Note: the PDK is modified. The flow below ran on ASAP7 with modified .lib files, in which the cells' delays, pin capacitances and power were randomly rescaled. The results are therefore not those of the original ASAP7. The other PDK files (.lef, .gds, wire RC) are unchanged.

### src/rtl/cacheline_adapter_if.sv
// Handshake bundle joining the cache dfp port, the line adapter and the banked memory bus.
interface cacheline_adapter_if #(
  parameter int LINE_BITS = 256,
  parameter int BEAT_BITS = 64
);
  logic [31:0]          dfp_addr;
  logic                 dfp_read;
  logic                 dfp_write;
  logic [LINE_BITS-1:0] dfp_wdata;
  logic [LINE_BITS-1:0] dfp_rdata;
  logic                 dfp_resp;
  logic [31:0]          bmem_addr;
  logic                 bmem_read;
  logic                 bmem_write;
  logic [BEAT_BITS-1:0] bmem_wdata;
  logic                 bmem_ready;
  logic [BEAT_BITS-1:0] bmem_rdata;
  logic                 bmem_rvalid;

  // master: the adapter, answering the cache and driving the memory burst
  modport master (
    input  dfp_addr, dfp_read, dfp_write, dfp_wdata,
    input  bmem_ready, bmem_rdata, bmem_rvalid,
    output dfp_rdata, dfp_resp,
    output bmem_addr, bmem_read, bmem_write, bmem_wdata
  );

  modport slave (
    output dfp_addr, dfp_read, dfp_write, dfp_wdata,
    output bmem_ready, bmem_rdata, bmem_rvalid,
    input  dfp_rdata, dfp_resp,
    input  bmem_addr, bmem_read, bmem_write, bmem_wdata
  );
endinterface

### src/rtl/cacheline_adapter.sv
// Splits 256-bit cache line reads/writes into 4-beat 64-bit memory bursts and back.
// Define CLADAPT_PERF_CNT_EN to add the perf_rd_lines/perf_wr_lines/perf_stall_cycles counters.
module cacheline_adapter #(
  parameter int LINE_BITS   = 256,
  parameter int BEAT_BITS   = 64,
  parameter int BEATS       = 4,
  parameter int OFFSET_BITS = 5
) (
  input  logic                clk,
  input  logic                rst,
`ifdef CLADAPT_PERF_CNT_EN
  output logic [31:0]         perf_rd_lines,
  output logic [31:0]         perf_wr_lines,
  output logic [31:0]         perf_stall_cycles,
`endif
  cacheline_adapter_if.master bus
);

  localparam int CNT_BITS = $clog2(BEATS);

  typedef enum logic [2:0] {IDLE, RD_REQ, RD_DATA, WR_DATA, DONE} state_t;

  state_t                          state;
  logic [CNT_BITS-1:0]             cnt;
  logic [BEATS-1:0][BEAT_BITS-1:0] line_buf;
  logic [BEATS-1:0][BEAT_BITS-1:0] rd_line;
  logic                            rd_last;
  logic                            wr_last;

  // The final read beat goes straight into dfp_rdata, so the previous line stays visible until then.
  always_comb begin
    rd_line      = line_buf;
    rd_line[cnt] = bus.bmem_rdata;
  end

  // A write burst is over once the counter has wrapped back to 0 with bmem_write still up.
  assign rd_last = (state == RD_DATA) && bus.bmem_rvalid && (cnt == CNT_BITS'(BEATS - 1));
  assign wr_last = (state == WR_DATA) && bus.bmem_write && (cnt == '0);

  always_ff @(posedge clk) begin
    if (rst) begin
      state          <= IDLE;
      cnt            <= '0;
      line_buf       <= '0;
      bus.dfp_rdata  <= '0;
      bus.dfp_resp   <= 1'b0;
      bus.bmem_addr  <= '0;
      bus.bmem_read  <= 1'b0;
      bus.bmem_write <= 1'b0;
      bus.bmem_wdata <= '0;
    end else begin
      case (state)
        IDLE: begin
          if (bus.dfp_write) begin
            bus.bmem_addr <= {bus.dfp_addr[31:OFFSET_BITS], OFFSET_BITS'(0)};
            line_buf      <= bus.dfp_wdata;
            cnt           <= '0;
            state         <= WR_DATA;
          end else if (bus.dfp_read) begin
            bus.bmem_addr <= {bus.dfp_addr[31:OFFSET_BITS], OFFSET_BITS'(0)};
            bus.bmem_read <= 1'b1;
            state         <= RD_REQ;
          end
        end
        RD_REQ: begin
          if (bus.bmem_ready) begin
            bus.bmem_read <= 1'b0;
            cnt           <= '0;
            state         <= RD_DATA;
          end
        end
        RD_DATA: begin
          if (bus.bmem_rvalid) begin
            line_buf[cnt] <= bus.bmem_rdata;
            cnt           <= cnt + 1'b1;
          end
          if (rd_last) begin
            bus.dfp_rdata <= LINE_BITS'(rd_line);
            bus.dfp_resp  <= 1'b1;
            state         <= DONE;
          end
        end
        WR_DATA: begin
          if (wr_last) begin
            bus.bmem_write <= 1'b0;
            bus.dfp_resp   <= 1'b1;
            state          <= DONE;
          end else if (bus.bmem_write || bus.bmem_ready) begin
            bus.bmem_write <= 1'b1;
            bus.bmem_wdata <= line_buf[cnt];
            cnt            <= cnt + 1'b1;
          end
        end
        DONE: begin
          bus.dfp_resp <= 1'b0;
          state        <= IDLE;
        end
        default: state <= IDLE;
      endcase
    end
  end

`ifdef CLADAPT_PERF_CNT_EN
  logic burst_wait;

  assign burst_wait = ((state == RD_REQ) || ((state == WR_DATA) && !bus.bmem_write)) && !bus.bmem_ready;

  // Line counters step on the edge entering DONE so the new value is visible during the resp cycle.
  always_ff @(posedge clk) begin
    if (rst) begin
      perf_rd_lines     <= '0;
      perf_wr_lines     <= '0;
      perf_stall_cycles <= '0;
    end else begin
      if (rd_last)    perf_rd_lines     <= perf_rd_lines + 32'd1;
      if (wr_last)    perf_wr_lines     <= perf_wr_lines + 32'd1;
      if (burst_wait) perf_stall_cycles <= perf_stall_cycles + 32'd1;
    end
  end
`endif

endmodule
### src/flat_wrapper.sv
// flat-port wrapper written by rule: the top's interface ports become plain ports
module cacheline_adapter_flat 
#(
  parameter int LINE_BITS   = 256,
  parameter int BEAT_BITS   = 64,
  parameter int BEATS       = 4,
  parameter int OFFSET_BITS = 5
)
  (clk, rst, bus_dfp_addr, bus_dfp_read, bus_dfp_write, bus_dfp_wdata, bus_bmem_ready, bus_bmem_rdata, bus_bmem_rvalid, bus_dfp_rdata, bus_dfp_resp, bus_bmem_addr, bus_bmem_read, bus_bmem_write, bus_bmem_wdata);
  cacheline_adapter_if #(.LINE_BITS(LINE_BITS), .BEAT_BITS(BEAT_BITS)) bus_i ();
  input  logic clk;
  input  logic rst;
  input wire logic [$bits(bus_i.dfp_addr)-1:0] bus_dfp_addr;
  input wire logic [$bits(bus_i.dfp_read)-1:0] bus_dfp_read;
  input wire logic [$bits(bus_i.dfp_write)-1:0] bus_dfp_write;
  input wire logic [$bits(bus_i.dfp_wdata)-1:0] bus_dfp_wdata;
  input wire logic [$bits(bus_i.bmem_ready)-1:0] bus_bmem_ready;
  input wire logic [$bits(bus_i.bmem_rdata)-1:0] bus_bmem_rdata;
  input wire logic [$bits(bus_i.bmem_rvalid)-1:0] bus_bmem_rvalid;
  output wire logic [$bits(bus_i.dfp_rdata)-1:0] bus_dfp_rdata;
  output wire logic [$bits(bus_i.dfp_resp)-1:0] bus_dfp_resp;
  output wire logic [$bits(bus_i.bmem_addr)-1:0] bus_bmem_addr;
  output wire logic [$bits(bus_i.bmem_read)-1:0] bus_bmem_read;
  output wire logic [$bits(bus_i.bmem_write)-1:0] bus_bmem_write;
  output wire logic [$bits(bus_i.bmem_wdata)-1:0] bus_bmem_wdata;
  assign bus_i.dfp_addr = bus_dfp_addr;
  assign bus_i.dfp_read = bus_dfp_read;
  assign bus_i.dfp_write = bus_dfp_write;
  assign bus_i.dfp_wdata = bus_dfp_wdata;
  assign bus_i.bmem_ready = bus_bmem_ready;
  assign bus_i.bmem_rdata = bus_bmem_rdata;
  assign bus_i.bmem_rvalid = bus_bmem_rvalid;
  assign bus_dfp_rdata = bus_i.dfp_rdata;
  assign bus_dfp_resp = bus_i.dfp_resp;
  assign bus_bmem_addr = bus_i.bmem_addr;
  assign bus_bmem_read = bus_i.bmem_read;
  assign bus_bmem_write = bus_i.bmem_write;
  assign bus_bmem_wdata = bus_i.bmem_wdata;
  cacheline_adapter #(.LINE_BITS(LINE_BITS), .BEAT_BITS(BEAT_BITS), .BEATS(BEATS), .OFFSET_BITS(OFFSET_BITS)) u_core (.clk(clk), .rst(rst), .bus(bus_i));
endmodule
### config.mk
export PLATFORM = asap7
export DESIGN_NAME = cacheline_adapter_flat
export DESIGN_NICKNAME = d
export VERILOG_FILES = /design/src/rtl/cacheline_adapter_if.sv /design/src/rtl/cacheline_adapter.sv /design/src/flat_wrapper.sv
export SDC_FILE = /design/constraint.sdc
export NUM_CORES = 1
export LEC_CHECK = 0
export ABC_CLOCK_PERIOD_IN_PS = 597
export BUFFER_PORTS_ARGS = -buffer_cell BUFx2_ASAP7_75t_R
export CORE_MARGIN = 1
export CORE_UTILIZATION = 40
export CORNER = TC
export CTS_CLUSTER_SIZE = 24
export DETAILED_ROUTE_END_ITERATION = 8
export MAX_ROUTING_LAYER = M5
export SLEW_MARGIN = 40
export SYNTH_ARGS = -nofsm -noshare
export SYNTH_HDL_FRONTEND = slang
export SYNTH_SLANG_ARGS = --single-unit
export TC_NLDM_LIB_FILES = /design/modified/asap7sc7p5t_AO_RVT_TT_nldm_211120.lib /design/modified/asap7sc7p5t_INVBUF_RVT_TT_nldm_220122.lib /design/modified/asap7sc7p5t_OA_RVT_TT_nldm_211120.lib /design/modified/asap7sc7p5t_SIMPLE_RVT_TT_nldm_211120.lib /design/modified/asap7sc7p5t_SEQ_RVT_TT_nldm_220123.lib
### constraint.sdc
# times in ps, capacitances in fF
create_clock -name clk -period 597 [get_ports clk]
set_input_delay 0 -clock clk [delete_from_list [all_inputs] [get_ports clk]]
set_output_delay 0 -clock clk [all_outputs]
set_load 2 [all_outputs]
### asap7_excerpts/config.mk
# Some lines of asap7/config.mk
# The design's config.mk overrides what is set with ?=.
export DONT_USE_CELLS          = *x1p*_ASAP7* *xp*_ASAP7*
export DONT_USE_CELLS          += SDF* ICG*
export IO_PLACER_H             ?= M4
export IO_PLACER_V             ?= M5
export PLACE_DENSITY ?= 0.60
export MIN_ROUTING_LAYER       ?= M2
export MIN_CLK_ROUTING_LAYER   ?= M4
export MAX_ROUTING_LAYER       ?= M7
### asap7_excerpts/tech.lef
# Some lines of asap7/lef/asap7_tech_1x_201209.lef
LAYER M1
  TYPE ROUTING ;
  DIRECTION VERTICAL ;
  PITCH 0.036 ;
  WIDTH 0.018 ;
END M1
LAYER M2
  TYPE ROUTING ;
  DIRECTION HORIZONTAL ;
  WIDTH 0.018 ;
  PITCH 0.045 0.036 ;
END M2
LAYER M3
  TYPE ROUTING ;
  DIRECTION VERTICAL ;
  PITCH 0.036 ;
  WIDTH 0.018 ;
END M3
LAYER M4
  TYPE ROUTING ;
  DIRECTION HORIZONTAL ;
  PITCH 0.048 ;
  WIDTH 0.024 ;
END M4
LAYER M5
  TYPE ROUTING ;
  DIRECTION VERTICAL ;
  PITCH 0.048 ;
  WIDTH 0.024 ;
END M5
LAYER M6
  TYPE ROUTING ;
  DIRECTION HORIZONTAL ;
  PITCH 0.064 ;
  WIDTH 0.032 ;
END M6
LAYER M7
  TYPE ROUTING ;
  DIRECTION VERTICAL ;
  PITCH 0.064 ;
  WIDTH 0.032 ;
  TYPE ROUTING ;
  DIRECTION VERTICAL ;
END M7
# Some lines of asap7/lef/asap7sc7p5t_28_R_1x_220121a.lef
SITE asap7sc7p5t
  CLASS CORE ;
  SIZE 0.054 BY 0.270 ;
END asap7sc7p5t
### asap7_excerpts/setRC.tcl
# Some lines of asap7/setRC.tcl
# Resistance in kohm and capacitance in fF, per um of wire. Final timing uses extracted values instead.
set_layer_rc -layer M2 -resistance 4.62311E-02 -capacitance 1.84542E-01
set_layer_rc -layer M3 -resistance 3.63251E-02 -capacitance 1.53955E-01
set_layer_rc -layer M4 -resistance 2.03083E-02 -capacitance 1.89434E-01
set_layer_rc -layer M5 -resistance 1.93005E-02 -capacitance 1.71593E-01
set_layer_rc -layer M6 -resistance 1.18619E-02 -capacitance 1.76146E-01
set_layer_rc -layer M7 -resistance 1.25311E-02 -capacitance 1.47030E-01
set_wire_rc -signal -resistance 3.23151E-02 -capacitance 1.73323E-01
set_wire_rc -clock -resistance 5.13971E-02 -capacitance 1.44549E-01
### asap7_excerpts/modified/cells.lib
/* Modified .lib (not the original ASAP7 values) */
/* Excerpt of the modified library that the flow read. It holds, for a selection of cell families,
   the type with the most instances after synthesis (run 1). Some cells of the worst setup path
   after layout (run 1) are included. Some of that path's arcs have their delay table, with only the
   index points near the path's slews and loads. Of an arc's conditions, only those that set its
   delay on the path are kept. The other tables are samples, cut to their first index points. Units
   and nominal conditions, the same in each file, are given once. Other cells, attributes and tables
   are omitted. */
/* /design/modified/asap7sc7p5t_AO_RVT_TT_nldm_211120.lib (modified) */
library (asap7sc7p5t_AO_RVT_TT_nldm_211120) {
  delay_model : table_lookup;
  capacitive_load_unit (1,ff);
  leakage_power_unit : "1pW";
  time_unit : "1ps";
  voltage_unit : "1V";
  nom_voltage : 0.7;
  lu_table_template (delay_template_7x7_x1) {
    variable_1 : input_net_transition;
    variable_2 : total_output_net_capacitance;
  }
  cell (AO21x1_ASAP7_75t_R) {
    area : 0.08748;
    leakage_power () {
      value : 198.986;
    }
    pin (Y) {
      direction : output;
      function : "(A1 * A2) + (B)";
      timing () {
        related_pin : "B";
        timing_sense : positive_unate;
        timing_type : combinational;
        when : "(!A1 * A2)";
        cell_fall (delay_template_7x7_x1) {
          index_1 ("10, 20");
          index_2 ("1.44, 2.88");
          values ( \
            "18.3302, 22.1726", \
            "20.1835, 24.0322" \
          );
        }
      }
    }
    pin (A1) {
      direction : input;
      capacitance : 0.572706;
    }
    pin (A2) {
      direction : input;
      capacitance : 0.587121;
    }
    pin (B) {
      direction : input;
      capacitance : 0.587859;
    }
  }
}
/* /design/modified/asap7sc7p5t_INVBUF_RVT_TT_nldm_220122.lib (modified) */
library (asap7sc7p5t_INVBUF_RVT_TT_nldm_211120) {
  lu_table_template (delay_template_7x7_x1) {
    variable_1 : input_net_transition;
    variable_2 : total_output_net_capacitance;
  }
  cell (BUFx2_ASAP7_75t_R) {
    area : 0.0729;
    leakage_power () {
      value : 214.189;
    }
    pin (Y) {
      direction : output;
      function : "A";
      timing () {
        related_pin : "A";
        timing_sense : positive_unate;
        timing_type : combinational;
        cell_fall (delay_template_7x7_x1) {
          index_1 ("10, 20, 40");
          index_2 ("1.44, 2.88");
          values ( \
            "13.7049, 15.7928", \
            "16.2073, 18.237", \
            "20.5845, 22.7267" \
          );
        }
      }
    }
    pin (A) {
      direction : input;
      capacitance : 0.427423;
    }
  }
  cell (INVx1_ASAP7_75t_R) {
    area : 0.04374;
    leakage_power () {
      value : 88.5047;
    }
    pin (Y) {
      direction : output;
      function : "!A";
      timing () {
        related_pin : "A";
        timing_sense : negative_unate;
        timing_type : combinational;
        cell_rise (delay_template_7x7_x1) {
          index_1 ("5, 10, 20");
          index_2 ("0.72, 1.44, 2.88");
          values ( \
            "8.08137, 11.5143, 18.2233", \
            "10.1783, 13.5906, 20.2561", \
            "13.564, 17.8643, 24.7626" \
          );
        }
      }
    }
    pin (A) {
      direction : input;
      capacitance : 0.495942;
    }
  }
}
/* /design/modified/asap7sc7p5t_OA_RVT_TT_nldm_211120.lib (modified) */
library (asap7sc7p5t_OA_RVT_TT_nldm_211120) {
  lu_table_template (delay_template_7x7_x1) {
    variable_1 : input_net_transition;
    variable_2 : total_output_net_capacitance;
  }
  power_lut_template (power_template_7x7_x1) {
    variable_1 : input_transition_time;
    variable_2 : total_output_net_capacitance;
  }
  cell (OA211x2_ASAP7_75t_R) {
    area : 0.11664;
    leakage_power () {
      value : 207.564;
    }
    pin (Y) {
      direction : output;
      function : "(A1 * B * C) + (A2 * B * C)";
      timing () {
        related_pin : "A2";
        timing_sense : positive_unate;
        timing_type : combinational;
        cell_fall (delay_template_7x7_x1) {
          index_1 ("5, 10, 20");
          index_2 ("1.44, 2.88");
          values ( \
            "32.189, 36.2388", \
            "33.5447, 37.5825", \
            "36.5094, 40.5427" \
          );
        }
      }
      internal_power () {
        related_pin : "C";
        when : "(!A1 * A2 * B)";
        rise_power (power_template_7x7_x1) {
          index_1 ("5, 10, 20");
          index_2 ("1.44, 2.88");
          values ( \
            "0.215292, 0.222364", \
            "0.213037, 0.220268", \
            "0.211431, 0.218108" \
          );
        }
      }
    }
    pin (A1) {
      direction : input;
      capacitance : 0.53202;
    }
    pin (A2) {
      direction : input;
      capacitance : 0.56343;
    }
    pin (B) {
      direction : input;
      capacitance : 0.429255;
    }
    pin (C) {
      direction : input;
      capacitance : 0.440855;
    }
  }
}
/* /design/modified/asap7sc7p5t_SIMPLE_RVT_TT_nldm_211120.lib (modified) */
library (asap7sc7p5t_SIMPLE_RVT_TT_nldm_211120) {
  lu_table_template (delay_template_7x7_x1) {
    variable_1 : input_net_transition;
    variable_2 : total_output_net_capacitance;
  }
  power_lut_template (power_template_7x7_x1) {
    variable_1 : input_transition_time;
    variable_2 : total_output_net_capacitance;
  }
  cell (AND3x1_ASAP7_75t_R) {
    area : 0.08748;
    leakage_power () {
      value : 184.391;
    }
    pin (Y) {
      direction : output;
      function : "(A * B * C)";
      timing () {
        related_pin : "A";
        timing_sense : positive_unate;
        timing_type : combinational;
        cell_fall (delay_template_7x7_x1) {
          index_1 ("80, 160, 320");
          index_2 ("0.72, 1.44, 2.88");
          values ( \
            "34.536, 38.0003, 43.9558", \
            "43.9866, 47.8132, 54.0577", \
            "56.2388, 60.6462, 67.4537" \
          );
        }
      }
    }
    pin (A) {
      direction : input;
      capacitance : 0.607448;
    }
    pin (B) {
      direction : input;
      capacitance : 0.569605;
    }
    pin (C) {
      direction : input;
      capacitance : 0.568859;
    }
  }
  cell (NAND2x1_ASAP7_75t_R) {
    area : 0.08748;
    leakage_power () {
      value : 235.388;
    }
    pin (Y) {
      direction : output;
      function : "(!A) + (!B)";
      timing () {
        related_pin : "A";
        timing_sense : negative_unate;
        timing_type : combinational;
        cell_rise (delay_template_7x7_x1) {
          index_1 ("5, 10, 20");
          index_2 ("0.72, 1.44");
          values ( \
            "6.84889, 8.80526", \
            "7.98105, 10.0016", \
            "10.3955, 12.378" \
          );
        }
      }
      internal_power () {
        related_pin : "B";
        rise_power (power_template_7x7_x1) {
          index_1 ("5, 10, 20");
          index_2 ("0.72, 1.44");
          values ( \
            "0.209407, 0.217737", \
            "0.201168, 0.207695", \
            "0.193019, 0.197985" \
          );
        }
      }
    }
    pin (A) {
      direction : input;
      capacitance : 0.950576;
    }
    pin (B) {
      direction : input;
      capacitance : 0.950718;
    }
  }
  cell (NOR2x1_ASAP7_75t_R) {
    area : 0.08748;
    leakage_power () {
      value : 112.426;
    }
    pin (Y) {
      direction : output;
      function : "(!A * !B)";
      timing () {
        related_pin : "A";
        timing_sense : negative_unate;
        timing_type : combinational;
        cell_rise (delay_template_7x7_x1) {
          index_1 ("5, 10, 20");
          index_2 ("0.72, 1.44, 2.88");
          values ( \
            "8.07165, 10.5117, 15.3186", \
            "9.37932, 11.8386, 16.6705", \
            "11.4555, 14.1921, 19.0499" \
          );
        }
      }
    }
    pin (A) {
      direction : input;
      capacitance : 0.791074;
    }
    pin (B) {
      direction : input;
      capacitance : 0.803572;
    }
  }
  cell (OR5x1_ASAP7_75t_R) {
    area : 0.11664;
    leakage_power () {
      value : 159.79;
    }
    pin (Y) {
      direction : output;
      function : "(A) + (B) + (C) + (D) + (E)";
      timing () {
        related_pin : "A";
        timing_sense : positive_unate;
        timing_type : combinational;
        cell_rise (delay_template_7x7_x1) {
          index_1 ("5, 10");
          index_2 ("0.72, 1.44");
          values ( \
            "20.5112, 24.5247", \
            "22.6584, 26.6402" \
          );
        }
      }
    }
    pin (A) {
      direction : input;
      capacitance : 0.537327;
    }
    pin (B) {
      direction : input;
      capacitance : 0.488454;
    }
    pin (C) {
      direction : input;
      capacitance : 0.486726;
    }
    pin (D) {
      direction : input;
      capacitance : 0.487381;
    }
    pin (E) {
      direction : input;
      capacitance : 0.526182;
    }
  }
  cell (TIELOx1_ASAP7_75t_R) {
    area : 0.04374;
    leakage_power () {
      value : 2.46683;
    }
    pin (L) {
      direction : output;
      function : "0";
    }
  }
}
/* /design/modified/asap7sc7p5t_SEQ_RVT_TT_nldm_220123.lib (modified) */
library (asap7sc7p5t_SEQ_RVT_TT_nldm_220123) {
  lu_table_template (delay_template_7x7) {
    variable_1 : input_net_transition;
    variable_2 : total_output_net_capacitance;
  }
  power_lut_template (passive_power_template_7x1) {
    variable_1 : input_transition_time;
  }
  cell (DFFHQNx1_ASAP7_75t_R) {
    area : 0.2916;
    leakage_power () {
      value : 346.903;
    }
    pin (QN) {
      direction : output;
      function : "IQN";
    }
    pin (CLK) {
      direction : input;
      capacitance : 0.50322;
      internal_power () {
        when : "(!D * !QN)";
        fall_power (passive_power_template_7x1) {
          index_1 ("5, 10, 20");
          values ( \
            "0.648436, 0.644558, 0.637892" \
          );
        }
      }
    }
    pin (D) {
      direction : input;
      capacitance : 0.592351;
    }
    ff (IQN,IQNN) {
      clocked_on : "CLK";
      next_state : "!D";
    }
  }
  cell (DFFHQNx3_ASAP7_75t_R) {
    area : 0.32076;
    pin (QN) {
      direction : output;
      function : "IQN";
      timing () {
        related_pin : "CLK";
        timing_sense : non_unate;
        timing_type : rising_edge;
        cell_fall (delay_template_7x7) {
          index_1 ("5, 10, 20");
          index_2 ("2.88, 5.76, 11.52, 23.04");
          values ( \
            "61.3956, 68.2463, 78.5909, 93.9287", \
            "62.917, 69.7734, 80.1139, 95.4381", \
            "65.8128, 72.6685, 83.0097, 98.3309" \
          );
        }
      }
    }
    pin (CLK) {
      direction : input;
      capacitance : 0.503778;
    }
    pin (D) {
      direction : input;
      capacitance : 0.592201;
    }
    ff (IQN,IQNN) {
      clocked_on : "CLK";
      next_state : "!D";
    }
  }
}
(results with the modified .lib)
# Word-level counts from Yosys, hierarchy flattened
# Index checks and enable logic that the tools add are counted.
# totals
register_bits	616
inputBits	358
out_inout_bits	355
wordCells	85
# op_classes
addsub	1
magnitude_cmp	2
n_eq_ne	15
n_mux	31
bitwise_logic	1
n_reduce_logical	23
# ops
cell	count
$mux 256	2
$pmux 256 s2	1
$bwmux 256	1
$bmux 64 s2	1
$demux 64 s2	1
$mux 64	2
$mux 32	2
$mux 3	5
$ne 2x2->1 const B	7
$pmux 3 s4	1
$mux 2	5
$reduce_and 3->1	3
$pmux 2 s4	1
$reduce_and 4->1	2
$reduce_bool 2->1	4
$mux 1	7
$eq 3x2->1 const B	2
$reduce_and 2->1	3
$reduce_and 6->1	1
$logic_and 1x1->1	5
$ne 2x1->1 const B	2
$reduce_bool 4->1	1
$eq 3x1->1 const B	1
$eq 3x3->1 const B	1
other kinds (12)	12

# Depth between registers and ports, before layout
# Gate-level depths: netlist (run 1).
# depth
depth_word	7
depth_mapped	9

# Worst setup path before layout (run 1)
# Ideal clock, no wire load.
# synth_timing
path_type	register to register
from	register u_core.state[1]
to	register u_core.line_buf[194] (netlist name)
setup_ps	17.1
arrival_ps	227.8
slack_ps	352.1
stages_incl_launch_ff	8
n_path_buf	2
cell_sequence	DFFHQNx1 -> INVx2 -> AO21x1 -> OA211x2 -> BUFx2 -> BUFx3 -> OAI22x1 -> AND2x2
# synth_via
elab_chain_len	3
word_cells_on_any_way	7
classes_between	eq/ne (3); mux (1); reduce/logical (3)
# synth_rtl
element	line_no	rtl
start, declared	cacheline_adapter.sv:23	state_t state;
start signal, assigned	cacheline_adapter.sv:42	state <= IDLE;
start signal, assigned	cacheline_adapter.sv:58	state <= WR_DATA;
start signal, assigned	cacheline_adapter.sv:62	state <= RD_REQ;
$eq 3x2->1 / $logic_not 3->1 (equally long branches)	cacheline_adapter.sv:52	case (state)
$ne 2x2->1 (no line) / $reduce_bool 2->1 (equally long branches)	--	
$reduce_and 3->1 (no line)	--	
end signal, assigned	cacheline_adapter.sv:56	line_buf <= bus.dfp_wdata;
end signal, assigned by index	cacheline_adapter.sv:74	line_buf[cnt] <= bus.bmem_rdata;
end, declared	cacheline_adapter.sv:25	logic [BEATS-1:0][BEAT_BITS-1:0] line_buf;
# Parallel ways exist; a longest one is shown, timed or not.
# A chain may end at the register's enable or synchronous reset.

# Worst setup path after layout (run 1)
# layout_timing
from	register u_core.cnt[1]
to	register u_core.line_buf[99] (netlist name)
# layout_via
elab_chain_len	7
word_cells_on_any_way	8
classes_between	order compare (2); mux (5); reduce/logical (1)
# layout_rtl
element	line_no	rtl
start, declared	cacheline_adapter.sv:24	logic [CNT_BITS-1:0] cnt;
start signal, assigned	cacheline_adapter.sv:75	cnt <= cnt + 1'b1;
start signal, assigned	cacheline_adapter.sv:91	cnt <= cnt + 1'b1;
$lt 2x3->1 (implied by the code) / $ge 2x1->1 (equally long branches)	cacheline_adapter.sv:74	
$logic_and 1x1->1 (implied by the code)	cacheline_adapter.sv:74	
$mux 64 (implied by the code)	cacheline_adapter.sv:74	
$demux 64 s2 *	cacheline_adapter.sv:74	
$bwmux 256 *	cacheline_adapter.sv:74	
$mux 256 *	cacheline_adapter.sv:73	if (bus.bmem_rvalid) begin
$pmux 256 s2 *	cacheline_adapter.sv:52	
# Mark *: on every way between the ends. The rest lies on a longest branch, timed or not. The select of a mux whose other input is x is not followed.

# Cells and area after synthesis (run 1), for the excerpt's cell types
# synth_cells_by_type
cell	count	area_um2
DFFHQNx1	611	178.168
INVx1	551	24.101
OA211x2	545	63.569
NAND2x1	391	34.205
BUFx2	338	24.640
AO21x1	284	24.844
AND3x1	136	11.897
OR5x1	129	15.047
NOR2x1	66	5.774
TIELOx1	1	0.044
types not in the excerpt (22)	600	79.621
total	3652	461.909

# Worst setup path after layout (run 1), arc by arc
# With extracted wires. A load is pins plus wire; the timer also models wire resistance, so a delay can differ from the table's value at that load.
# layout_launch
path_type	register to register
launch_clk_at_ps	62.3
# layout_path_arcs
cell	pins	edges	wire_delay_in_ps	input_slew_ps	load_fF	arc_delay_ps	t_out_ps
DFFHQNx3	CLK -> QN	rise -> fall	0.0	10.1	6.01	70.0	132.2
BUFx3	A -> Y	fall -> fall	0.7	35.8	44.03	32.8	165.7
BUFx6f	A -> Y	fall -> fall	0.9	83.9	2.02	24.0	190.7
BUFx16f	A -> Y	fall -> fall	0.2	6.9	50.95	13.5	204.4
BUFx16f	A -> Y	fall -> fall	41.1	132.4	54.49	34.2	279.7
AND3x1	A -> Y	fall -> fall	58.0	183.6	0.68	45.6	383.3
AO21x1	B -> Y	fall -> fall	0.0	14.4	1.66	19.7	403.0
OA211x2	A2 -> Y	fall -> fall	0.1	13.1	0.52	31.9	435.0
BUFx2	A -> Y	fall -> fall	0.0	13.3	0.96	13.8	448.8
AOI211x1	B -> Y	fall -> rise	0.1	5.4	0.88	10.2	459.1
# layout_capture
arrival_ps	459.2
t_required_ps	640.9
slack_ps	181.7

(results with the modified .lib)
==> impl_summary.log, run 1 <==
INFO  metric count_of_final_max_slew_check_failures = 0
INFO  metric final_cell_area = 621 um^2
INFO  metric synth_async_sr_flop_share = 0
INFO  metric most-common-layout-cells = 1,982 x BUFx2_ASAP7_75t_R, 609 x DFFHQNx1_ASAP7_75t_R, 547 x INVx1_ASAP7_75t_R
INFO  metric min-delay-path-class = input pin to register
INFO  metric post_cts.resized_instances = 0
INFO  metric yosys.area.top_type = DFFHQNx1_ASAP7_75t_R
INFO  metric critical_path_start_type = register
INFO  metric clockBufferDepth = 3
INFO  metric gr-usage-all-layers = 0.176
INFO  metric report.final.setup_viol = 0
INFO  metric netlist_instances = 3,652
INFO  metric grt_setup_unrepaired = no
INFO  metric buffer_ports.inserted = 702
INFO  metric totalWireLength = 15.4 mm
INFO  metric finalSetupTns = 0 ps
INFO  metric clock-root-buffer = BUFx8_ASAP7_75t_R
INFO  metric ys_ff_latch = 611
INFO  metric yosys.cell_types.count = 32
INFO  metric grt_start_max_net_pins = 128
INFO  metric place_inst = 4,390
INFO  metric worst_ir_drop_vdd = 0.00417 V
INFO  metric cts.repair_timing.setup_buffer_count = 0
INFO  metric tritoncts = done
INFO  metric layout_commonest_cell = BUFx2_ASAP7_75t_R
INFO  metric floorplan.die_area = 0.00129 mm^2
INFO  metric final_period_utilization = 0.696
INFO  metric floorplan.die.width = 36.0 um
INFO  metric synth_fa_ha_area_frac = 0
INFO  metric power-per-cell-area = 9940 mW/mm^2
INFO  metric dpl_worst_slack = 206 ps
INFO  metric i_o_pins = 713
INFO  metric highest-signal-layer = M5
INFO  metric design.final.nets = 5,771
INFO  metric first_pass_grt_wire_length = 22.0 mm
INFO  metric cts_hold_buffers = 895
INFO  metric synth.cell_area = 462 um^2
INFO  metric final.fill_count = 6,048
INFO  metric final_antenna_net_count = 0
INFO  metric cts.sink_count = 611
INFO  metric detailedPlacementHpwl = 10.2 mm
INFO  metric clock_tree_skew_after_final_layout = 6.32 ps
INFO  metric syn-mean-instance-area = 0.126 um^2
INFO  metric post-route-drc-count = 0
INFO  metric gpl.final_weighted_congestion = 0.629
INFO  metric postPlaceCellArea = 507 um^2
INFO  metric drtPass1Iterations = 5
INFO  metric yosys_warning_total = 1
INFO  metric crit_path_end_kind = register
INFO  metric initial_core_util = 0.404
INFO  metric routed-wl-m4 = 2.04 mm
INFO  metric die_height = 36.0 um
INFO  metric leakagePower = 0.967 uW
INFO  metric cts.clk_slew.worst_paths = 10 ps
INFO  metric worst_setup_path_startpoint = u_core.cnt[1]
INFO  metric insertion_delay = 64 ps
INFO  metric viasPerCell = 7.49
INFO  metric antenna_cells = 0
INFO  metric result_of_the_run = complete, no violations
INFO  metric worst_hold_startpoint = bus_bmem_rdata[0]
INFO  metric ys_top_cells_by_area = DFFHQNx1_ASAP7_75t_R 39%, OA211x2_ASAP7_75t_R 14%, NAND2x1_ASAP7_75t_R 7.4%, AO21x1_ASAP7_75t_R 5.4%, BUFx2_ASAP7_75t_R 5.3%
INFO  metric crit_arrival = 459 ps
INFO  metric critical_path.reg2reg.startpoint = u_core.cnt[1]
INFO  metric worst-setup-path-type = register to register
INFO  metric synth_comb_area_leader = compound AO/OA/AOI/OAI gates
INFO  metric ys_seq_area_frac = 0.386
INFO  metric area_growth_syn_to_layout = 34.5%
INFO  metric vias = 43.1k
INFO  metric synth_simple_gate_area_frac = 0.174
INFO  metric netlist.area_leader.share = 0.386
INFO  metric timing.slew.headroom = 0.383
INFO  metric worst-slew-pin-transition = 198 ps
INFO  metric post_layout_nonfiller_instances = 5,755
INFO  metric timing.max_cap.violations = 0
INFO  metric required = 641 ps
INFO  metric floorplan.core_area = 0.00114 mm^2
INFO  metric global_route.overflow_total = 0
INFO  metric dominantRegCellSynth = DFFHQNx1_ASAP7_75t_R
INFO  metric wl_m3 = 7.29 mm
INFO  metric post_route_cells_drive_above_1_share = 0.529
INFO  metric synth_xor_xnor_area_share = 0
INFO  metric tritoncts.num_buffers = 44
INFO  metric utilization = 0.543
INFO  metric h_tree_level_count = 2
INFO  metric post_drt_wl_per_cell = 2.67 um
INFO  metric drt_first_iter_violations = 1,030
INFO  metric num_rows = 125
INFO  metric first_global_vias = 36.9k
INFO  metric post-route-worst-setup-slack = 182 ps
INFO  metric max_clock_freq = 2410 MHz
INFO  metric period_minus_slack = 415 ps
INFO  metric hold_viol = 0
INFO  metric wl_m2 = 5.48 mm
INFO  metric critical_path_peak_fanout = 68
INFO  metric synth-compound-area-share = 0.324
[metrics by stage]
step	total power (uW)	hold slack (ps)
2_1_floorplan	3970	21.2
3_3_place_gp	4280	24.5
3_5_place_dp	4310	24.2
4_1_cts	5960	-30.6
5_1_grt	6340	0.120
6_report	6180	3.15
[state kept, by name, summed over array words and instances (netlist names)]
name and count:
u_core.state 3, u_core.cnt 2, u_core.line_buf 256, u_core.bus.bmem_wdata 64
u_core.bus.dfp_rdata 256, u_core.bus.bmem_addr 27, u_core.bus.bmem_read 1, u_core.bus.bmem_write 1
u_core.bus.dfp_resp 1
[per-layer routing]
layer | vias to the layer above | track usage
M1 | 16200 | -
M2 | 23200 | 0.304
M3 | 3162 | 0.269
M4 | 515 | 0.0558
M5 | 0 | 0.0318
M6 | 0 | -
M7 | - | -
[path summary, 6_finish.rpt]
kind / slack, ps / cells past startpoint / end
max reg2reg: 182 / 9 / u_core.line_buf[99]
min: 3 / 3 / u_core.bus.dfp_rdata[192]
min reg2reg: 51 / 1 / u_core.line_buf[127]
max: 182 / 9 / u_core.line_buf[99]
[area by class of cell]
cell class / instances / area (um^2) / area share
inverter: 552 / 24.3 / 0.0391
clock inverter: 9 / 1.18 / 0.00190
clock buffer: 66 / 17.1 / 0.0275
tap: 313 / 9.13 / 0.0147
sequential: 611 / 178 / 0.287
timing repair buffer: 2104 / 161 / 0.260
multi-input combinational: 2095 / 230 / 0.370
tie: 5 / 0.219 / 0.000352
[logic make-up (layout without fill, tap and decap cells)]
| kind of cell | count (synthesis) | count (layout) |
|---|---|---|
| DFF | 611 | 611 |
| AOI/OAI and AO/OA | 1225 | 1225 |
| other | 1 | 5 |
| and+or+nand+nor | 870 | 870 |
| buffers and inverters | 945 | 2731 |
[synth_stat cells, drive strengths merged (2+ instances only)]
cell,count
AND2,137
OR3,3
DFFHQN,611
OR5,129
OA21,4
NOR2,66
OA211,545
AND3,137
OAI21,4
AND4,2
OAI22,128
INV,552
AOI211,128
BUF,393
OR2,4
AOI22,128
AO21,284
NAND2,392
[worst max-delay path, stage by stage, from the launching register on]
cell	delay, ps
DFFHQNx3_ASAP7_75t_R	70
BUFx3_ASAP7_75t_R	33
BUFx6f_ASAP7_75t_R	24
BUFx16f_ASAP7_75t_R	14
BUFx16f_ASAP7_75t_R	34
AND3x1_ASAP7_75t_R	46
AO21x1_ASAP7_75t_R	20
OA211x2_ASAP7_75t_R	32
BUFx2_ASAP7_75t_R	14
AOI211x1_ASAP7_75t_R	10
[report_power, final]
part / switching (uW) / internal (uW) / leakage, uW
registers: 193 / 1850 / 0.205
clock network: 470 / 734 / 0.0432
logic: 1390 / 1540 / 0.719
total: 2050 / 4120 / 0.967
Power figures use the tool's default switching activity.
==> run 2, diff against run 1 <==
ABC_CLOCK_PERIOD_IN_PS = 420   (was 597)
clock period = 420 ps   (was 597 ps; I/O delays follow)
(results with the modified .lib)
==> run 2 against run 1 <==
  * Routed wire length rose by 0.21%
  * Sequential share of layout area fell by 0.20 points
  * Register-to-register slack got worse by 110 ps
  * First-iteration DRC count fell by 8.5%
  * Design area rose by 0.72%
  * Die area did not move
  * Utilization rose by 0.39 points
  * Setup slack got worse by 110 ps
  * Clock skew rose by 1.8 ps
  * Flip-flop and latch count did not move
  * Clock power rose by 43%
  * Critical path type unchanged
  * Clock-buffer cell count fell by 3
  * Highest routed layer unchanged
==> impl_summary.log, run 2 (synthesized netlist as in run 1, its figures left out) <==
INFO  metric postPlaceCellArea = 508 um^2
INFO  metric post_route_cells_drive_above_1_share = 0.536
INFO  metric setup.reg_to_reg.worst_slack = 69 ps
INFO  metric design.final.nets = 5,853
INFO  metric grt_start_max_net_pins = 106
INFO  metric timing.critical_path.buf_inv = 5
INFO  metric insertion_delay = 65 ps
INFO  metric tritoncts = done
INFO  metric final_cell_area = 626 um^2
INFO  metric floorplan.core_area = 0.00114 mm^2
INFO  metric buffer_ports.inserted = 702
INFO  metric die_height = 36.0 um
INFO  metric cts.repair_timing.setup_buffer_count = 0
INFO  metric i_o_pins = 713
INFO  metric final_period_utilization = 0.836
INFO  metric routed-wl-m4 = 1.85 mm
INFO  metric cts_hold_buffers = 903
INFO  metric count_of_final_max_slew_check_failures = 0
INFO  metric max_clock_freq = 2850 MHz
INFO  metric first_global_vias = 37.0k
INFO  metric h_tree_level_count = 2
INFO  metric final.fill_count = 6,132
INFO  metric viasPerCell = 7.42
INFO  metric result_of_the_run = complete, no violations
INFO  metric required = 470 ps
INFO  metric finalSetupTns = 0 ps
INFO  metric reg_top3 = u_core.bus.dfp_rdata: 256 flops, u_core.line_buf: 256 flops, u_core.bus.bmem_wdata: 64 flops
INFO  metric grt_setup_unrepaired = no
INFO  metric critical_path_peak_fanout = 32
INFO  metric tritoncts.num_buffers = 44
INFO  metric min-delay-path-class = input pin to register
INFO  metric place_inst = 4,415
INFO  metric gpl.final_weighted_congestion = 0.637
INFO  metric crit_slowest_cell = DFFHQNx1_ASAP7_75t_R
INFO  metric drt_first_iter_violations = 942
INFO  metric num_rows = 125
INFO  metric cts.clk_slew.worst_paths = 12 ps
INFO  metric area_growth_syn_to_layout = 35.5%
INFO  metric utilization = 0.547
INFO  metric most-common-layout-cells = 2,044 x BUFx2_ASAP7_75t_R, 609 x DFFHQNx1_ASAP7_75t_R, 547 x INVx1_ASAP7_75t_R
INFO  metric timing.max_cap.violations = 0
INFO  metric highest-signal-layer = M5
INFO  metric wl_m2 = 5.70 mm
INFO  metric power-per-cell-area = 14,200 mW/mm^2
INFO  metric slowest_delay = 67 ps
INFO  metric post_layout_nonfiller_instances = 5,841
INFO  metric path_cells = AND2x4, NAND2x2, BUFx6f, BUFx6f, NAND2x1, BUFx2, OA211x2, BUFx2, AOI211x1, BUFx2
INFO  metric post-route-drc-count = 0
INFO  metric report.final.setup_viol = 0
INFO  metric worst_ir_drop_vdd = 0.00514 V
INFO  metric post_cts.resized_instances = 0
INFO  metric global_route.overflow_total = 0
INFO  metric initial_core_util = 0.404
INFO  metric hold_viol = 0
INFO  metric critical_path_start_type = register
INFO  metric clock-root-buffer = BUFx8_ASAP7_75t_R
INFO  metric post_drt_wl_per_cell = 2.64 um
INFO  metric vias = 43.3k
INFO  metric totalWireLength = 15.4 mm
INFO  metric wl_m3 = 7.30 mm
INFO  metric floorplan.die.width = 36.0 um
INFO  metric worst-slew-pin-transition = 260 ps
INFO  metric gr-usage-all-layers = 0.176
INFO  metric clock_tree_skew_after_final_layout = 8.15 ps
INFO  metric period_minus_slack = 351 ps
INFO  metric cp_common_cell = BUFx2_ASAP7_75t_R
INFO  metric first_pass_grt_wire_length = 22.1 mm
INFO  metric drtPass1Iterations = 4
INFO  metric layout_commonest_cell = BUFx2_ASAP7_75t_R
INFO  metric crit_path_end_kind = register
INFO  metric cpLargestDelayFamily = simple AND/OR/NAND/NOR gates
INFO  metric cts.sink_count = 611
INFO  metric floorplan.die_area = 0.00129 mm^2
INFO  metric worst-setup-path-type = register to register
INFO  metric antenna_cells = 0
INFO  metric timing.slew.headroom = 0.186
INFO  metric clockBufferDepth = 3
INFO  metric leakagePower = 0.973 uW
INFO  metric final_antenna_net_count = 0
INFO  metric crit_arrival = 401 ps
INFO  metric detailedPlacementHpwl = 10.3 mm
run 2: power by group:
group          internal (uW)  switching (uW)  total, uW
Combinational           2240            2000       4240
Clock                   1040             681       1720
Sequential              2640             271       2910
run 2: final timing paths:
check                                            end  cells past startpoint           startpoint
worst max-delay path            u_core.line_buf[117]                     10      u_core.state[0]
worst min-delay path                   u_core.cnt[0]                      6                  rst
worst max register to register  u_core.line_buf[117]                     10      u_core.state[0]
worst min register to register   u_core.line_buf[97]                      1  u_core.line_buf[97]
run 2: cell type report:
| type | instances | area [um^2] | share of cell area |
|---|---|---|---|
| Tap cell | 313 | 9.13 | 0.0146 |
| Timing Repair Buffer | 2186 | 165 | 0.264 |
| Multi-Input combinational cell | 2095 | 230 | 0.367 |
| Clock inverter | 16 | 1.84 | 0.00294 |
| Inverter | 552 | 24.3 | 0.0388 |
| Tie cell | 5 | 0.219 | 0.000350 |
| Sequential cell | 611 | 178 | 0.285 |
| Clock buffer | 63 | 16.8 | 0.0268 |
run 2: worst register-to-register path, stage by stage (launching register included):
cell	delay [ps]
DFFHQNx1_ASAP7_75t_R	67
AND2x4_ASAP7_75t_R	45
NAND2x2_ASAP7_75t_R	59
BUFx6f_ASAP7_75t_R	35
BUFx6f_ASAP7_75t_R	27
NAND2x1_ASAP7_75t_R	20
BUFx2_ASAP7_75t_R	13
OA211x2_ASAP7_75t_R	34
BUFx2_ASAP7_75t_R	14
AOI211x1_ASAP7_75t_R	9
BUFx2_ASAP7_75t_R	14
run 2: layer usage:
| metal | vias to the layer above | GRT usage |
|---|---|---|
| M5 | 0 | 0.0306 |
| M2 | 23500 | 0.311 |
| M7 | - | - |
| M6 | 0 | - |
| M4 | 493 | 0.0506 |
| M3 | 2923 | 0.267 |
| M1 | 16400 | - |
run 2: stage by stage:
step           worst slack [ps]  hold slack (ps)  power (uW)
6_report                   68.8             2.83        8880
4_1_cts                    81.2            -31.6        8520
3_3_place_gp                101             30.9        6140
5_1_grt                    61.8            0.299        9100
3_5_place_dp                104             30.2        6140
2_1_floorplan               175             21.2        5650
==> run 3, diff against run 2 <==
ABC_CLOCK_PERIOD_IN_PS = 370   (was 420)
clock period = 370 ps   (was 420 ps; I/O delays follow)
(results with the modified .lib)
==> run 3 against run 2 <==
  * Maximum frequency is 1.5% lower
  * Clock power increased by 21%
  * Clock skew decreased by 1.9 ps
==> impl_summary.log, run 3 (synthesized netlist as in run 1, its figures left out) <==
INFO  metric most-common-layout-cells = 1,991 x BUFx2_ASAP7_75t_R, 609 x DFFHQNx1_ASAP7_75t_R, 547 x INVx1_ASAP7_75t_R
INFO  metric layout_commonest_cell = BUFx2_ASAP7_75t_R
INFO  metric drtPass1Iterations = 5
INFO  metric grt_start_max_net_pins = 103
INFO  metric timing.max_cap.violations = 0
INFO  metric initial_core_util = 0.404
INFO  metric wl_m2 = 5.60 mm
INFO  metric final-seq-area = 178 um^2
INFO  metric global_route.overflow_total = 0
INFO  metric count_of_final_max_slew_check_failures = 0
INFO  metric min-delay-path-class = input pin to register
INFO  metric critical_path_peak_fanout = 42
INFO  metric crit_slowest_cell = DFFHQNx1_ASAP7_75t_R
INFO  metric finalSetupTns = 0 ps
INFO  metric required = 420 ps
INFO  metric design.final.nets = 5,799
INFO  metric final_antenna_net_count = 0
INFO  metric path_cells = AND2x2, AO21x1, AND2x4, BUFx6f, OA211x2, BUFx2, AOI211x1, BUFx2
INFO  metric utilization = 0.544
INFO  metric totalWireLength = 15.3 mm
INFO  metric first_global_vias = 37.2k
INFO  metric num_rows = 125
INFO  metric wl_m3 = 7.27 mm
INFO  metric tritoncts.num_buffers = 44
INFO  metric post-route-drc-count = 0
INFO  metric period_minus_slack = 356 ps
INFO  metric routed-wl-m4 = 1.88 mm
INFO  metric first_pass_grt_wire_length = 21.9 mm
INFO  metric i_o_pins = 713
INFO  metric cts.clk_slew.worst_paths = 10 ps
INFO  metric gr-usage-all-layers = 0.173
INFO  metric reg_top3 = u_core.bus.dfp_rdata: 256 flops, u_core.line_buf: 256 flops, u_core.bus.bmem_wdata: 64 flops
INFO  metric detailedPlacementHpwl = 10.3 mm
INFO  metric buffer_ports.inserted = 702
INFO  metric worst-setup-path-type = register to register
INFO  metric timing.slew.headroom = 0.440
INFO  metric floorplan.core_area = 0.00114 mm^2
INFO  metric power-per-cell-area = 16,200 mW/mm^2
INFO  metric crit_path_end_kind = register
INFO  metric final_cell_area = 622 um^2
INFO  metric die_height = 36.0 um
INFO  metric hold_viol = 0
INFO  metric clock-root-buffer = BUFx8_ASAP7_75t_R
INFO  metric critical_path_start_type = register
INFO  metric worst-slew-pin-transition = 179 ps
INFO  metric report.final.setup_viol = 0
INFO  metric post-route-worst-setup-slack = 13.6 ps
INFO  metric cp_common_cell = BUFx2_ASAP7_75t_R
INFO  metric result_of_the_run = complete, no violations
INFO  metric vias = 43.0k
INFO  metric leakagePower = 0.967 uW
INFO  metric grt_setup_unrepaired = no
INFO  metric antenna_cells = 0
INFO  metric post_route_cells_drive_above_1_share = 0.532
INFO  metric h_tree_level_count = 2
INFO  metric final_period_utilization = 0.963
INFO  metric cts.sink_count = 611
INFO  metric dpl_worst_slack = 23.3 ps
INFO  metric floorplan.die.width = 36.0 um
INFO  metric slowest_delay = 70 ps
INFO  metric insertion_delay = 65 ps
INFO  metric drt_first_iter_violations = 976
INFO  metric gpl.final_weighted_congestion = 0.648
INFO  metric multi_input_area = 230 um^2
INFO  metric area_growth_syn_to_layout = 34.7%
INFO  metric tritoncts = done
INFO  metric crit_arrival = 406 ps
INFO  metric worst_ir_drop_vdd = 0.00617 V
INFO  metric postPlaceCellArea = 508 um^2
INFO  metric clock_tree_skew_after_final_layout = 6.28 ps
INFO  metric setup.reg_to_reg.worst_slack = 14 ps
INFO  metric viasPerCell = 7.43
INFO  metric clockBufferDepth = 3
INFO  metric post_drt_wl_per_cell = 2.64 um
INFO  metric max_clock_freq = 2810 MHz
INFO  metric final.fill_count = 6,094
INFO  metric floorplan.die_area = 0.00129 mm^2
INFO  metric cts.repair_timing.setup_buffer_count = 0
run 3: cell types whose count changed in the layout (fill, tap and decap cells not counted), sizes merged:
cell / change
BUF: -50
CKINVDC: -1
INV: -3
run 3: metrics by stage:
stage | total power (uW) | instances | hold WS [ps]
3_3_place_gp | 6960 | 4416 | 32.4
6_report | 10100 | 5787 | 2.78
2_1_floorplan | 6410 | 3656 | 21.2
4_1_cts | 9750 | 5398 | -30.0
5_1_grt | 10300 | 5787 | -0.875
3_5_place_dp | 6960 | 4416 | 32.5
run 3: worst max-delay path: cells and delay by family, from the launching register on:
kind	cells	cell delay [ps]
DFF	1	70
AOI/OAI and AO/OA	3	103
and+or+nand+nor	2	86
buffers and inverters	3	51
run 3: metal layers:
metal	vias to the layer above	share of wire	track usage
M1	16300	-	-
M2	23300	0.37	0.308
M3	2922	0.48	0.265
M4	476	0.12	0.0487
M5	0	0.033	0.0291
M6	0	0	-
M7	-	0	-
run 3: area by class of cell:
cell class | count | share of cell area
multi-input cells | 2095 | 0.369
flip-flops and latches | 611 | 0.286
repair buffers | 2132 | 0.258
inverters | 552 | 0.0391
clock buffers | 67 | 0.0300
well taps | 313 | 0.0147
clock inverters | 12 | 0.00190
tie cells | 5 | 0.000351
run 3: path summary, 6_finish.rpt:
path / start / end / cells past startpoint
max: u_core.state[1] / u_core.line_buf[116] / 8
min: bus_bmem_rdata[15] / u_core.line_buf[15] / 6
max reg2reg: u_core.state[1] / u_core.line_buf[116] / 8
min reg2reg: u_core.line_buf[70] / u_core.line_buf[70] / 1
run 3: power by group:
part	internal (uW)	switching, uW
Clock	1310	769
Combinational	2470	2240
Sequential	2990	301
run 3: what timing repair did:
item	CTS	global route
setup endpoints to repair	0	31
hold endpoints to repair	337	168
hold buffers	903	387
resized for setup	0	3
